==> config.mk <==
export PLATFORM = ihp-sg13g2
export DESIGN_NAME = dsp_symbol_upsampler
export DESIGN_NICKNAME = d
export VERILOG_FILES = /design/src/rtl/qam_dsp_pkg.sv /design/src/rtl/qam_level_scaler.sv /design/src/rtl/dsp_symbol_upsampler.sv
export SDC_FILE = /design/constraint.sdc
export NUM_CORES = 1
export LEC_CHECK = 0
export BUFFER_PORTS_ARGS = -buffer_cell sg13g2_buf_2
export CORE_MARGIN = 25
export CORE_UTILIZATION = 60
export CTS_CLUSTER_DIAMETER = 80
export DETAILED_ROUTE_END_ITERATION = 10
export MAX_ROUTING_LAYER = Metal4
export PLACE_DENSITY = 0.95
export SYNTH_ARGS = -nofsm -noshare
export SYNTH_HDL_FRONTEND = slang
export SYNTH_HIERARCHICAL = 1
export SYNTH_SLANG_ARGS = --single-unit
==> constraint.sdc <==
create_clock -name dsp_clk -period 2.04 [get_ports dsp_clk]
set_input_delay 0.102 -clock dsp_clk [delete_from_list [all_inputs] [get_ports dsp_clk]]
set_output_delay 0.102 -clock dsp_clk [all_outputs]
set_load 0.02 [all_outputs]
==> src/rtl/qam_dsp_pkg.sv <==
// Shared types and constants for the 64-QAM DSP-side symbol path.
// Ports: none (package only).
// Holds the upsampler state encoding and the legal I/Q level range.
package qam_dsp_pkg;

    typedef enum logic [1:0] {
        IDLE   = 2'd0,
        RUN    = 2'd1,
        STARVE = 2'd2
    } state_t;

    localparam int IQ_W      = 4;
    localparam int LEVEL_MIN = -7;
    localparam int LEVEL_MAX = 7;

endpackage

==> src/rtl/qam_level_scaler.sv <==
// Maps one two's complement I/Q level nibble to a scaled signed sample.
// Ports: code (nibble in), level (OUT_W signed out). Purely combinational.
// The unused code -8 clamps to -7; other codes scale by 2^(OUT_W-IQ_W).
module qam_level_scaler
    import qam_dsp_pkg::*;
#(
    parameter int OUT_W = 8
) (
    input  logic [IQ_W-1:0]         code,
    output logic signed [OUT_W-1:0] level
);

    localparam int SH = OUT_W - IQ_W;
    localparam logic signed [IQ_W-1:0] MIN_CODE = IQ_W'(LEVEL_MIN);

    logic signed [IQ_W-1:0] lvl;

    always_comb begin
        lvl = $signed(code);
        if (lvl < MIN_CODE) begin
            lvl = MIN_CODE;
        end
    end

    // Appending zeros is the sign-extend-then-shift-left of the level.
    assign level = {lvl, {SH{1'b0}}};

endmodule

==> src/rtl/dsp_symbol_upsampler.sv <==
// Upsamples 64-QAM symbols from the CDC FIFO into OSR samples per symbol.
// Ports: dsp_clk/rst_dsp, enable, hold_mode, FIFO read side (fifo_data_out,
// fifo_empty, fifo_read_enable), sample stream (sample_i/q, sample_valid,
// sample_ready), symbol_count and underrun_count status.
module dsp_symbol_upsampler
    import qam_dsp_pkg::*;
#(
    parameter int OSR   = 4,
    parameter int OUT_W = 8,
    parameter int CNT_W = 16
) (
    input  logic                    dsp_clk,
    input  logic                    rst_dsp,
    input  logic                    enable,
    input  logic                    hold_mode,
    input  logic [7:0]              fifo_data_out,
    input  logic                    fifo_empty,
    output logic                    fifo_read_enable,
    output logic signed [OUT_W-1:0] sample_i,
    output logic signed [OUT_W-1:0] sample_q,
    output logic                    sample_valid,
    input  logic                    sample_ready,
    output logic [CNT_W-1:0]        symbol_count,
    output logic [7:0]              underrun_count
);

    localparam int PH_W = $clog2(OSR);
    localparam logic [PH_W-1:0] LAST_PHASE = PH_W'(OSR - 1);

    state_t          state, state_nxt;
    logic [PH_W-1:0] phase, phase_nxt;
    logic [7:0]      cur_sym;
    logic [7:0]      next_sym;
    logic            next_valid;
    logic            read_capture;   // FIFO data is on fifo_data_out this cycle
    logic            load_cur;
    logic            starve_entry;
    logic            fire;
    logic            avail;
    logic            read_issue;
    logic            show_sym;
    logic signed [OUT_W-1:0] scaled_i, scaled_q;

    qam_level_scaler #(.OUT_W(OUT_W)) u_scale_i (.code(cur_sym[7:4]), .level(scaled_i));
    qam_level_scaler #(.OUT_W(OUT_W)) u_scale_q (.code(cur_sym[3:0]), .level(scaled_q));

    assign sample_valid = (state != IDLE);
    assign fire         = sample_valid && sample_ready;
    // A symbol landing from the FIFO this cycle counts as available (bypass).
    assign avail        = next_valid || read_capture;
    // At most one read in flight, and only into an empty prefetch slot.
    assign read_issue   = enable && !fifo_empty && !next_valid
                          && !fifo_read_enable && !read_capture;
    assign show_sym     = (state == RUN) && (hold_mode || (phase == '0));
    assign sample_i     = show_sym ? scaled_i : '0;
    assign sample_q     = show_sym ? scaled_q : '0;

    always_comb begin
        state_nxt    = state;
        phase_nxt    = phase;
        load_cur     = 1'b0;
        starve_entry = 1'b0;
        case (state)
            IDLE: begin
                if (enable && next_valid) begin
                    state_nxt = RUN;
                    phase_nxt = '0;
                    load_cur  = 1'b1;
                end
            end
            RUN, STARVE: begin
                if (fire) begin
                    if (phase == LAST_PHASE) begin
                        phase_nxt = '0;
                        // With enable low the period ends in IDLE and any
                        // prefetched symbol waits for re-enable.
                        if (enable && avail) begin
                            state_nxt = RUN;
                            load_cur  = 1'b1;
                        end else if (enable) begin
                            state_nxt    = STARVE;
                            starve_entry = 1'b1;
                        end else begin
                            state_nxt = IDLE;
                        end
                    end else begin
                        phase_nxt = phase + PH_W'(1);
                    end
                end
            end
            default: begin
                state_nxt = IDLE;
                phase_nxt = '0;
            end
        endcase
    end

    always_ff @(posedge dsp_clk or posedge rst_dsp) begin
        if (rst_dsp) begin
            state            <= IDLE;
            phase            <= '0;
            cur_sym          <= '0;
            next_sym         <= '0;
            next_valid       <= 1'b0;
            read_capture     <= 1'b0;
            fifo_read_enable <= 1'b0;
            symbol_count     <= '0;
            underrun_count   <= '0;
        end else begin
            state            <= state_nxt;
            phase            <= phase_nxt;
            fifo_read_enable <= read_issue;
            read_capture     <= fifo_read_enable;

            if (load_cur) begin
                cur_sym    <= next_valid ? next_sym : fifo_data_out;
                next_valid <= 1'b0;
            end else if (read_capture) begin
                next_sym   <= fifo_data_out;
                next_valid <= 1'b1;
            end

            if ((state == RUN) && fire && (phase == '0)) begin
                symbol_count <= symbol_count + CNT_W'(1);
            end

            if (starve_entry && (underrun_count != 8'hFF)) begin
                underrun_count <= underrun_count + 8'd1;
            end
        end
    end

endmodule

==> Word level (Yosys, flattened, before mapping) <==
Cells that the tools add are included.
Widths: inputs -> output; s select.
{ "word_totals": {"regBits": 47, "latch_bits": 0, "mem_bits_rw": 0, "romBits": 0, "out_inout_bits": 42, "word_cells": 74, "mem_count": 0} }
{ "op_classes": {"add_sub_neg": 3, "mul": 0, "div_mod_pow": 0, "magnitude_cmp": 2, "n_eq_ne": 7, "shift": 0, "mux": 27, "n_bitwise": 1, "reduce_logical": 25} }
{ "op_table": {"columns": ["operator", "count"], "rows": [
  ["$mux 8", 3],
  ["$add 16x1->16 const B", 1],
  ["$mux 2", 8],
  ["$logic_and 1x1->1", 11],
  ["$mux 1", 11],
  ["$add 8x1->8 const B", 1],
  ["$lt 4x4->1 const B", 2],
  ["$mux 4", 2],
  ["$ne 8x8->1 const B", 1],
  ["$pmux 2 s2", 2],
  ["$ne 2x2->1 const B", 3],
  ["$eq 2x2->1 const B", 2],
  ["$logic_not 1->1", 4],
  ["$logic_not 2->1", 2],
  ["$reduce_and 2->1", 2],
  ["$reduce_bool 2->1", 2],
  ["$reduce_and 3->1", 1],
  ["$add 2x1->2 const B", 1],
  ["$eq 2x1->1 const B", 1],
  ["$logic_or 1x1->1", 2],
  ["$pmux 1 s2", 1],
  ["$reduce_or 2->1", 1],
  ["$not 1->1", 1]
]} }

==> Logic depth before layout (Yosys ltp) <==
Gate-level depths: netlist of run 1.
{ "depth": {"ltp_word": 8, "mapped_depth": 6, "ltp_nobuf": 4} }

==> Cells and area by module <==
Netlist of run 1, hierarchy kept.
{ "by_module_without_submodules": {"columns": ["module", "n_inst", "cells_per_inst", "area_per_inst_um2"], "rows": [
  ["dsp_symbol_upsampler", 1, 241, 4443.2],
  ["qam_level_scaler", 2, 10, 81.6]
]} }

==> Worst setup path before layout of run 1 <==
No wires, ideal clock.
{ "synth_path": {"kind": "register -> register", "start": "reg state[1]", "end": "reg symbol_count[5]", "t_arrival_ps": 986, "setup_slack_ps": 929, "stages_incl_launch_ff": 7, "path_cell_list": "dfrbpq_1 -> buf_16 -> nand3b_1 -> nor4_2 -> buf_8 -> nand3_1 -> xnor2_1"} }
{ "synth_via": {"elab_chain_len": 4} }
{ "synth_lines": {"columns": ["element", "line_no", "source"], "rows": [
  ["start, declared", "dsp_symbol_upsampler.sv:30", "state_t state, state_nxt;"],
  ["start signal, assigned", "dsp_symbol_upsampler.sv:110", "state <= state_nxt;"],
  ["$reduce_bool 2->1", "dsp_symbol_upsampler.sv:47", "assign sample_valid = (state != IDLE);"],
  ["$logic_and 1x1->1", "dsp_symbol_upsampler.sv:48", "assign fire = sample_valid && sample_ready;"],
  ["$logic_and 1x1->1 (*) (2 in a row)", "dsp_symbol_upsampler.sv:123", "if ((state == RUN) && fire && (phase == '0)) begin"],
  ["end signal, assigned", "dsp_symbol_upsampler.sv:124", "symbol_count <= symbol_count + CNT_W'(1);"],
  ["end, declared", "dsp_symbol_upsampler.sv:23", "output logic [CNT_W-1:0] symbol_count,"]
]} }
Every way passes the cells marked *; elsewhere a longest branch is shown, timed or not.
A chain may end at the register's enable or synchronous reset.

==> Worst setup path after layout of run 1 <==
{ "layout_path": {"start": "reg state[0]", "end": "out sample_i[5]"} }
{ "layout_via": {"elab_chain_len": 3} }
{ "layout_lines": {"columns": ["element", "line_no", "source"], "rows": [
  ["$eq 2x1->1", "dsp_symbol_upsampler.sv:54", "assign show_sym = (state == RUN) && (hold_mode || (phase == '0));"],
  ["$logic_and 1x1->1", "dsp_symbol_upsampler.sv:54", null],
  ["$mux 8", "dsp_symbol_upsampler.sv:55", "assign sample_i = show_sym ? scaled_i : '0;"],
  ["end, declared", "dsp_symbol_upsampler.sv:19", "output logic signed [OUT_W-1:0] sample_i,"]
]} }
No other way between the ends.

==> results.cfg, run 1 <==
[power]
p_leak_nw = 162.0
p_sw_mw = 0.8158
power.density_nw_per_um2 = 591.7
switching_share_pct = 27.06
seq_power_share_pct = 59.3
peakVddDrop_uv = 7099
total_power_mw = 3.015
power.internal_mw = 2.199
p_clk_share_pct = 11.6
comb_power_share_pct = 29.1

[routing]
wl_metal4_um = 220
drc = 0
wl_metal2_mm = 4.432
antenna_left = 0
vias = 1952
top_layer = Metal4
wl_metal3_mm = 3.347
wire_per_inst_um = 25.16
wirelength_mm = 8.000
first_pass_iters = 4
viasPerCell = 6.138
drt_first_iter_violations = 166

[global_routing]
grt_max_degree = 9
grt_pass1_vias = 1965
grt.overflow.total = 0
grt_pass1_wl_mm = 12.77
grt_usage_pct = 8.074
antenna_found_initial = 0

[floorplanning]
placementRows = 22
die_h_um = 137.6
die_x_um = 137.6
tap_cells = 0
core_area_um2 = 7225
start_util_pct = 63.76
dieArea_um2 = 18940
ios = 56

[clocking]
numCtsBuffers = 9
clk_latency_ns = 0.23
cts_sinks = 47
post_cts_resized = 0
clk_pin_slew_ns = 0.05
root_buffer = buf_4
cts_setup_buffers = 0
cts.htree.levels = 3
clock_path_buffers = 2
hold_buffers = 0
cts_tree = built

[yosys]
ys_warn_count = 5
syn_area_per_cell_um2 = 17.65
yosysSeqAreaShare_pct = 49.98
synth_seq_cells = 47
yosys.area_share.simple_pct = 19.58
netlist.area_leader.share_pct = 49.98
synthMuxAreaShare_pct = 7.090
yosysMostFrequentCell = dfrbpq_1
synthTopCellsByArea = dfrbpq_1 (50%), mux2_1 (7.1%), xnor2_1 (4.7%)
synth_area_um2 = 4607
ys_top_cells_by_count = dfrbpq_1 (47), o21ai_1 (24), and2_1 (22), buf_1 (19), mux2_1 (18)
synthDistinctLibCells = 30
netlist_instances = 261
synth_comb_area_leader = simple AND/OR/NAND/NOR gates
synth-xor-area-share_pct = 7.247
ys.flop_type = dfrbpq_1
synth_compound_area_share_pct = 9.210
synth_top_cell_by_area = dfrbpq_1

[placed_design]
dpl-instance-area_um2 = 4959
gp_congestion = 0.6136
hpwl_mm = 6.403
portBuffers = 47
place_ws_ns = 0.6831

[setup_path]
startpoint_type = flip-flop
crit_buf_inv = 3
reg2reg_depth = 5
end_kind = output pin
crit_start = state[0]$_DFFE_PP0P_
crit_chain = buf_1, nand2_1, a21oi_1, buf_1, and2_1, buf_2
critPathCapture = sample_i[5]
critPathMaxStageDelay_ns = 0.26
worstPathRequired_ns = 1.94
worst-path-max-fanout = 8
r2r_setup_slack_ns = 0.63
crit_slowest_cell = dfrbpq_1
cp.depth = 6
worstSetupPathType = flip-flop to output pin
r2r_start = phase[0]$_DFFE_PP0P_
cpMostUsedCell = buf_1
cp_top_family = buffers and inverters
reg2reg_to = underrun_count[4]$_DFFE_PP0P_
arrival_ns = 1.34

[sta]
drv_fanout = 0
fin_setup_tns_ns = 0
setup_viol = 0
min_period_over_period_pct = 70.54
fin_skew_ns = 0.005692
clock.fmax_mhz = 694.9
fin_crit_ns = 1.439
setup_slack_ns = 0.6009
rsz0062_at_grt = false
maxSlewHeadroom_pct = 85.48
hold_violations = 0
worst-slew-pin-transition_ns = 0.3642
maxSlewViolCount = 0

[outcome]
status = complete, no violations

[final_layout]
final_core_util_pct = 70.52
ff_latch_area_um2 = 2302
num-fill-cells = 345
antenna_cells = 0
fin_area_um2 = 5095
multi_input_area_um2 = 1987
final_layout_size_suffix_gt1_share_pct = 18.55
syn_to_final_growth_pct = 10.59
fin_nets = 333

[hold_path]
hp-class = input pin to flip-flop

[run]
cap_violations = 0
[cell type report]
class                           count  share of cell area, %
Multi-Input combinational cell    178                  39.00
Sequential cell                    47                  45.19
Tie cell                            8                  1.140
Inverter                           10                  1.068
Clock buffer                        9                  2.564
Clock inverter                      1                 0.1068
Timing Repair Buffer               65                  10.93
[cell families (layout without fill, tap and decap cells)]
| family | Yosys count | count (layout) |
|---|---|---|
| other | 2 | 8 |
| XOR/XNOR | 23 | 23 |
| AO/OA/AOI/OAI | 42 | 42 |
| buffers and inverters | 34 | 85 |
| AND/OR/NAND/NOR | 95 | 95 |
| multiplexers | 18 | 18 |
| flip-flops | 47 | 47 |
[routing by layer]
layer / vias to the layer above / global-route usage, %
Metal2: 855 / 15.14
Metal4: 0 / 0
Metal1: 1041 / -
Metal5: - / -
Metal3: 56 / 8.858
[power groups by stage]
stage	Sequential [mW]	Clock, mW	Combinational (mW)
6_report	1.79	0.350	0.877
4_1_cts	1.79	0.354	0.879
2_1_floorplan	1.79	0	0.648
5_1_grt	1.82	0.385	0.959
3_5_place_dp	1.80	0	0.870
3_3_place_gp	1.79	0	0.844
[stage by stage]
stage               hold slack (ns)  std cells
global placement             0.2123        308
global route                0.03002        318
floorplan                    0.2189        267
detailed placement           0.2152        308
finish                      0.04175        318
CTS                         0.03936        318
[flip-flops by register name, indices dropped and copies added (netlist names)]
name	flops
symbol_count	16
phase	2
fifo_read_enable	1
next_valid	1
underrun_count	8
state	2
read_capture	1
next_sym	8
cur_sym	8
[cells in the final DEF, fill, tap and decap left out, types with 2 or more instances in the layout]
cell,instances
a21o_1,5
a21oi_1,3
a221oi_1,2
a22oi_1,8
and2_1,22
and3_1,4
and4_1,4
buf_1,18
buf_2,47
buf_4,9
dfrbpq_1,47
inv_1,11
mux2_1,18
nand2_1,12
nand2b_1,3
nand3_1,17
nand4_1,8
nor2_1,8
nor2_2,2
nor2b_1,4
nor3_1,6
o21ai_1,24
or2_1,2
tielo,8
xnor2_1,15
xor2_1,8
[how the worst min path moves through the flow]
stage | startpoint | to | slack (ns) | cells past startpoint
finish | fifo_empty | fifo_read_enable$_DFF_PP0_ | 0.04 | 3
global route | fifo_empty | fifo_read_enable$_DFF_PP0_ | 0.03 | 3
global placement | fifo_read_enable$_DFF_PP0_ | read_capture$_DFF_PP0_ | 0.21 | 0
CTS | fifo_empty | fifo_read_enable$_DFF_PP0_ | 0.04 | 3
floorplan | fifo_empty | fifo_read_enable$_DFF_PP0_ | 0.22 | 2
detailed placement | fifo_read_enable$_DFF_PP0_ | read_capture$_DFF_PP0_ | 0.22 | 0
[tightest hold or removal path, stage by stage]
cell	delay (ns)
buf_2	0.05
nor2_1	0.03
and2_1	0.06
Power figures use the tool's default switching activity.
==> run 2: changes to the inputs <==
CORE_UTILIZATION = 55   (was 60)
PLACE_DENSITY = 0.88   (was 0.95)
clock period = 1.5 ns   (was 2.04 ns; I/O delays follow)
==> run 2 against run 1 <==
Compared with the run above: power grew 36%; clock-buffer cell count is the same; first-iteration DRC count shrank 43%; sequential share of layout area shrank 0.38 points; register-to-register slack lost 0.43 ns; wire length grew 2.0%; core utilization shrank 5.4 points; largest cell class unchanged; sequential power grew 36%; via count shrank 1.4%; combinational power grew 36%; final cell count grew 1.3%; clock skew grew 0.0052 ns.
==> results.cfg, run 2 (same netlist as run 1, synthesis figures left out) <==
[final_layout]
ff_latch_area_um2 = 2302
largest_register_ffs = 16
fin_nets = 337
multi_input_area_um2 = 1996
max_flop_register = symbol_count
syn_to_final_growth_pct = 11.54
final_cell_mix = buf_2 (50), dfrbpq_1 (47), o21ai_1 (24)
num-fill-cells = 391
final_layout_size_suffix_gt1_share_pct = 19.88
final_common_cell = buf_2
antenna_cells = 0

[power]
p_clk_share_pct = 11.5
comb_power_share_pct = 29.1
switching_share_pct = 26.87
power.density_nw_per_um2 = 798.6
p_leak_nw = 200.5
p_sw_mw = 1.103
peakVddDrop_uv = 7592
seq_power_share_pct = 59.3
power.internal_mw = 3.000

[sta]
fin_setup_tns_ns = 0
fin_crit_ns = 1.314
setup_slack_ns = 0.1855
maxSlewViolCount = 0
clock.fmax_mhz = 760.8
drv_fanout = 0
setup_viol = 0
maxSlewHeadroom_pct = 84.88
hold_violations = 0
rsz0062_at_grt = false
min_period_over_period_pct = 87.63
fin_skew_ns = 0.01088
worst-slew-pin-transition_ns = 0.3792

[setup_path]
startpoint_type = flip-flop
crit_buf_inv = 3
critPathMaxStageDelay_ns = 0.22
worstSetupPathType = flip-flop to output pin
crit_chain = buf_1, nand2_2, a21oi_2, buf_1, and2_1, buf_2
crit_slowest_cell = dfrbpq_1
arrival_ns = 1.24
end_kind = output pin
worst-path-max-fanout = 8
worstPathRequired_ns = 1.42
cpMostUsedCell = buf_1
cp_top_family = buffers and inverters

[outcome]
status = complete, no violations

[clocking]
clock_path_buffers = 2
post_cts_resized = 0
numCtsBuffers = 9
cts_setup_buffers = 0
root_buffer = buf_4
cts_sinks = 47
clk_latency_ns = 0.23
hold_buffers = 0
clk_pin_slew_ns = 0.05
cts_tree = built
cts.htree.levels = 3

[routing]
vias = 1924
antenna_left = 0
drt_first_iter_violations = 95
drc = 0
wire_per_inst_um = 25.34
viasPerCell = 5.975
first_pass_iters = 4
wirelength_mm = 8.160

[global_routing]
grt_busiest_layer = Metal2
grt_usage_pct = 7.938
use_metal4_pct = 0
grtUsagemetal2_pct = 14.92
metal3_usage_pct = 8.672
grt_pass1_wl_mm = 12.69
grt_max_degree = 9
grt.overflow.total = 0
grt_pass1_vias = 1939
antenna_found_initial = 0

[placed_design]
place_ws_ns = 0.2746
hpwl_mm = 6.503
gp_congestion = 0.6275
portBuffers = 47

[run]
cap_violations = 0

[floorplanning]
start_util_pct = 58.41
ios = 56
die_h_um = 141.5
dieArea_um2 = 20030
placementRows = 23
tap_cells = 0
core_area_um2 = 7887
die_x_um = 141.5

[hold_path]
hp-class = input pin to flip-flop
==> run 2: cell count changes in the layout (fill, tap and decap cells not counted), sizes merged <==
cell / change
buf: +4
==> run 2: tightest hold or removal path: stages <==
cell	delay (ns)
buf_2	0.05
nor2_1	0.03
and2_1	0.06
==> run 2: layout make-up <==
type / instances / area share, %
clock inverters: 1 / 0.1059
flip-flops and latches: 47 / 44.81
inverters: 10 / 1.059
repair buffers: 69 / 11.51
multi-input cells: 178 / 38.84
tie cells: 8 / 1.130
clock buffers: 9 / 2.542
==> run 2: worst paths after layout <==
path	slack (ns)	to	cells after the start	startpoint
max	0.19	sample_i[7]	6	state[0]$_DFFE_PP0P_
min in group asynchronous	0.20	symbol_count[12]$_DFFE_PP0P_	2	rst_dsp
max in group asynchronous	0.85	next_valid$_DFFE_PP0P_	4	rst_dsp
min	0.03	fifo_read_enable$_DFF_PP0_	3	fifo_empty
min reg2reg	0.22	read_capture$_DFF_PP0_	0	fifo_read_enable$_DFF_PP0_
max reg2reg	0.20	next_sym[2]$_DFFE_PP0P_	6	state[0]$_DFFE_PP0P_
==> run 2: metal layers <==
| layer | up-vias | routed length [um] |
|---|---|---|
| Metal2 | 828 | 4399 |
| Metal1 | 1045 | - |
| Metal3 | 51 | 3511 |
| Metal4 | 0 | 249 |
| Metal5 | - | 0 |
==> run 2: power groups by stage <==
stage	Clock [mW]	Sequential [mW]	Combinational, mW
6_report	0.474	2.43	1.19
5_1_grt	0.540	2.48	1.31
4_1_cts	0.488	2.44	1.19
3_5_place_dp	0	2.46	1.19
3_3_place_gp	0	2.44	1.15
2_1_floorplan	0	2.44	0.882
==> run 2: per-stage QoR <==
stage	cells	area, um2	util [%]	power (mW)	hold slack, ns
2_1_floorplan	267	4650	-	3.320	0.1919
3_3_place_gp	312	4993	63.31	3.592	0.2122
3_5_place_dp	312	4993	63.31	3.648	0.2100
4_1_cts	322	5129	65.03	4.119	0.01871
5_1_grt	322	5138	65.15	4.331	0.002004
6_report	322	5138	65.15	4.103	0.02646
==> run 3: changes to the inputs <==
CORE_MARGIN = 17   (was 25)
==> run 3 against run 2 <==
Compared with the run above: register-to-register slack better by 0.04 ns; critical path depth is 1 higher; sequential cell count stayed put; global-route usage is 1.4 points higher; maximum frequency is 3.3% lower; combinational power hardly changed; non-clock buffer count stayed put; largest cell class unchanged.
==> results.cfg, run 3 (same netlist as run 1, synthesis figures left out) <==
[global_routing]
grt_usage_pct = 9.296
grt_pass1_wl_mm = 11.78
grt_busiest_layer = Metal2
grt.overflow.total = 0
metal3_usage_pct = 9.891
grt_max_degree = 9
use_metal4_pct = 0
grtUsagemetal2_pct = 17.80
grt_pass1_vias = 1916
antenna_found_initial = 0

[floorplanning]
tap_cells = 0
placementRows = 23
core_area_um2 = 7929
ios = 56
start_util_pct = 58.10
dieArea_um2 = 15760
die_h_um = 125.5
die_x_um = 125.5

[setup_path]
crit_slowest_cell = dfrbpq_1
startpoint_type = flip-flop
crit_buf_inv = 4
crit_chain = buf_1, inv_1, nand2_1, a21oi_2, buf_1, and2_1, buf_2
cpMostUsedCell = buf_1
critPathMaxStageDelay_ns = 0.21
worstSetupPathType = flip-flop to output pin
worst-path-max-fanout = 7
worstPathRequired_ns = 1.42
cp_top_family = buffers and inverters
r2r_setup_slack_ns = 0.24
arrival_ns = 1.29
end_kind = output pin

[sta]
drv_fanout = 0
fin_crit_ns = 1.360
fin_setup_tns_ns = 0
hold_violations = 0
setup_viol = 0
fin_skew_ns = 0.006071
maxSlewViolCount = 0
rsz0062_at_grt = false
maxSlewHeadroom_pct = 85.50
min_period_over_period_pct = 90.67
clock.fmax_mhz = 735.3
worst-slew-pin-transition_ns = 0.3636

[placed_design]
hpwl_mm = 5.791
portBuffers = 47
dpl-instance-area_um2 = 4997
gp_congestion = 0.5950

[clocking]
cts_tree = built
clk_pin_slew_ns = 0.04
cts_sinks = 47
clk_latency_ns = 0.23
numCtsBuffers = 9
cts_setup_buffers = 0
clock_path_buffers = 2
root_buffer = buf_4
post_cts_resized = 0
cts.htree.levels = 3
hold_buffers = 0

[final_layout]
final_common_cell = buf_2
antenna_cells = 0
largest_register_ffs = 16
fin_nets = 337
syn_to_final_growth_pct = 11.54
final_layout_size_suffix_gt1_share_pct = 19.25
fin_area_um2 = 5138
final_cell_mix = buf_2 (48), dfrbpq_1 (47), o21ai_1 (24)
max_flop_register = symbol_count

[power]
peakVddDrop_uv = 7916
p_leak_nw = 204.0
power.density_nw_per_um2 = 791.4

[routing]
antenna_left = 0
viasPerCell = 6.062
wire_per_inst_um = 22.71
drt_first_iter_violations = 81
drc = 0
vias = 1952
first_pass_iters = 4
wirelength_mm = 7.313

[hold_path]
hp-class = input pin to flip-flop

[run]
cap_violations = 0

[outcome]
status = complete, no violations
[run 3: cell count changes in the layout (fill, tap and decap cells not counted)]
| cell | previous run | this run |
|---|---|---|
| nand2_2 | 1 | 0 |
| buf_1 | 19 | 20 |
| buf_2 | 50 | 48 |
| buf_4 | 9 | 10 |
| nand2_1 | 11 | 12 |
[run 3: worst reg2reg max path: cells and delay by family (launching register included)]
kind	cells	stage delay [ns]
DFF	1	0.22
and+or+nand+nor	3	0.50
buffers and inverters	2	0.34
AOI/OAI and AO/OA	1	0.09
[run 3: worst paths after layout]
| path | start | endpoint | depth (start not counted) |
|---|---|---|---|
| min in group asynchronous | rst_dsp | symbol_count[14]$_DFFE_PP0P_ | 2 |
| max reg2reg | state[1]$_DFFE_PP0P_ | next_sym[1]$_DFFE_PP0P_ | 6 |
| min reg2reg | fifo_read_enable$_DFF_PP0_ | read_capture$_DFF_PP0_ | 0 |
| max | state[1]$_DFFE_PP0P_ | sample_i[7] | 7 |
| max in group asynchronous | rst_dsp | cur_sym[2]$_DFFE_PP0P_ | 4 |
| min | fifo_empty | fifo_read_enable$_DFF_PP0_ | 3 |
[run 3: where the power goes]
part	total, mW	switching (mW)	internal, mW
Clock	0.470	0.248	0.222
Combinational	1.18	0.603	0.575
Sequential	2.42	0.217	2.20
[run 3: cell type report]
cell class	instances	area, um2
Fill cell	382	2791
Inverter	10	54.43
Timing Repair Buffer	69	595.1
Tie cell	8	58.06
Clock buffer	9	130.6
Multi-Input combinational cell	178	1992
Clock inverter	1	5.443
Sequential cell	47	2302
[run 3: metal layers]
metal | vias to the layer above | routed length [um]
Metal1 | 1043 | -
Metal2 | 872 | 4011
Metal3 | 37 | 3147
Metal4 | 0 | 154
Metal5 | - | 0
[run 3: per-stage QoR]
step	utilization (%)	total power, mW	hold WS (ns)	setup WS [ns]	std cells
6_report	64.81	4.067	0.02403	0.1400	322
5_1_grt	64.81	4.287	0.01343	0.005409	322
4_1_cts	64.74	4.081	0.01522	0.02805	322
3_5_place_dp	63.02	3.616	0.2111	0.2868	312
3_3_place_gp	63.02	3.581	0.2128	0.3189	312
2_1_floorplan	-	3.320	0.1919	0.3890	267
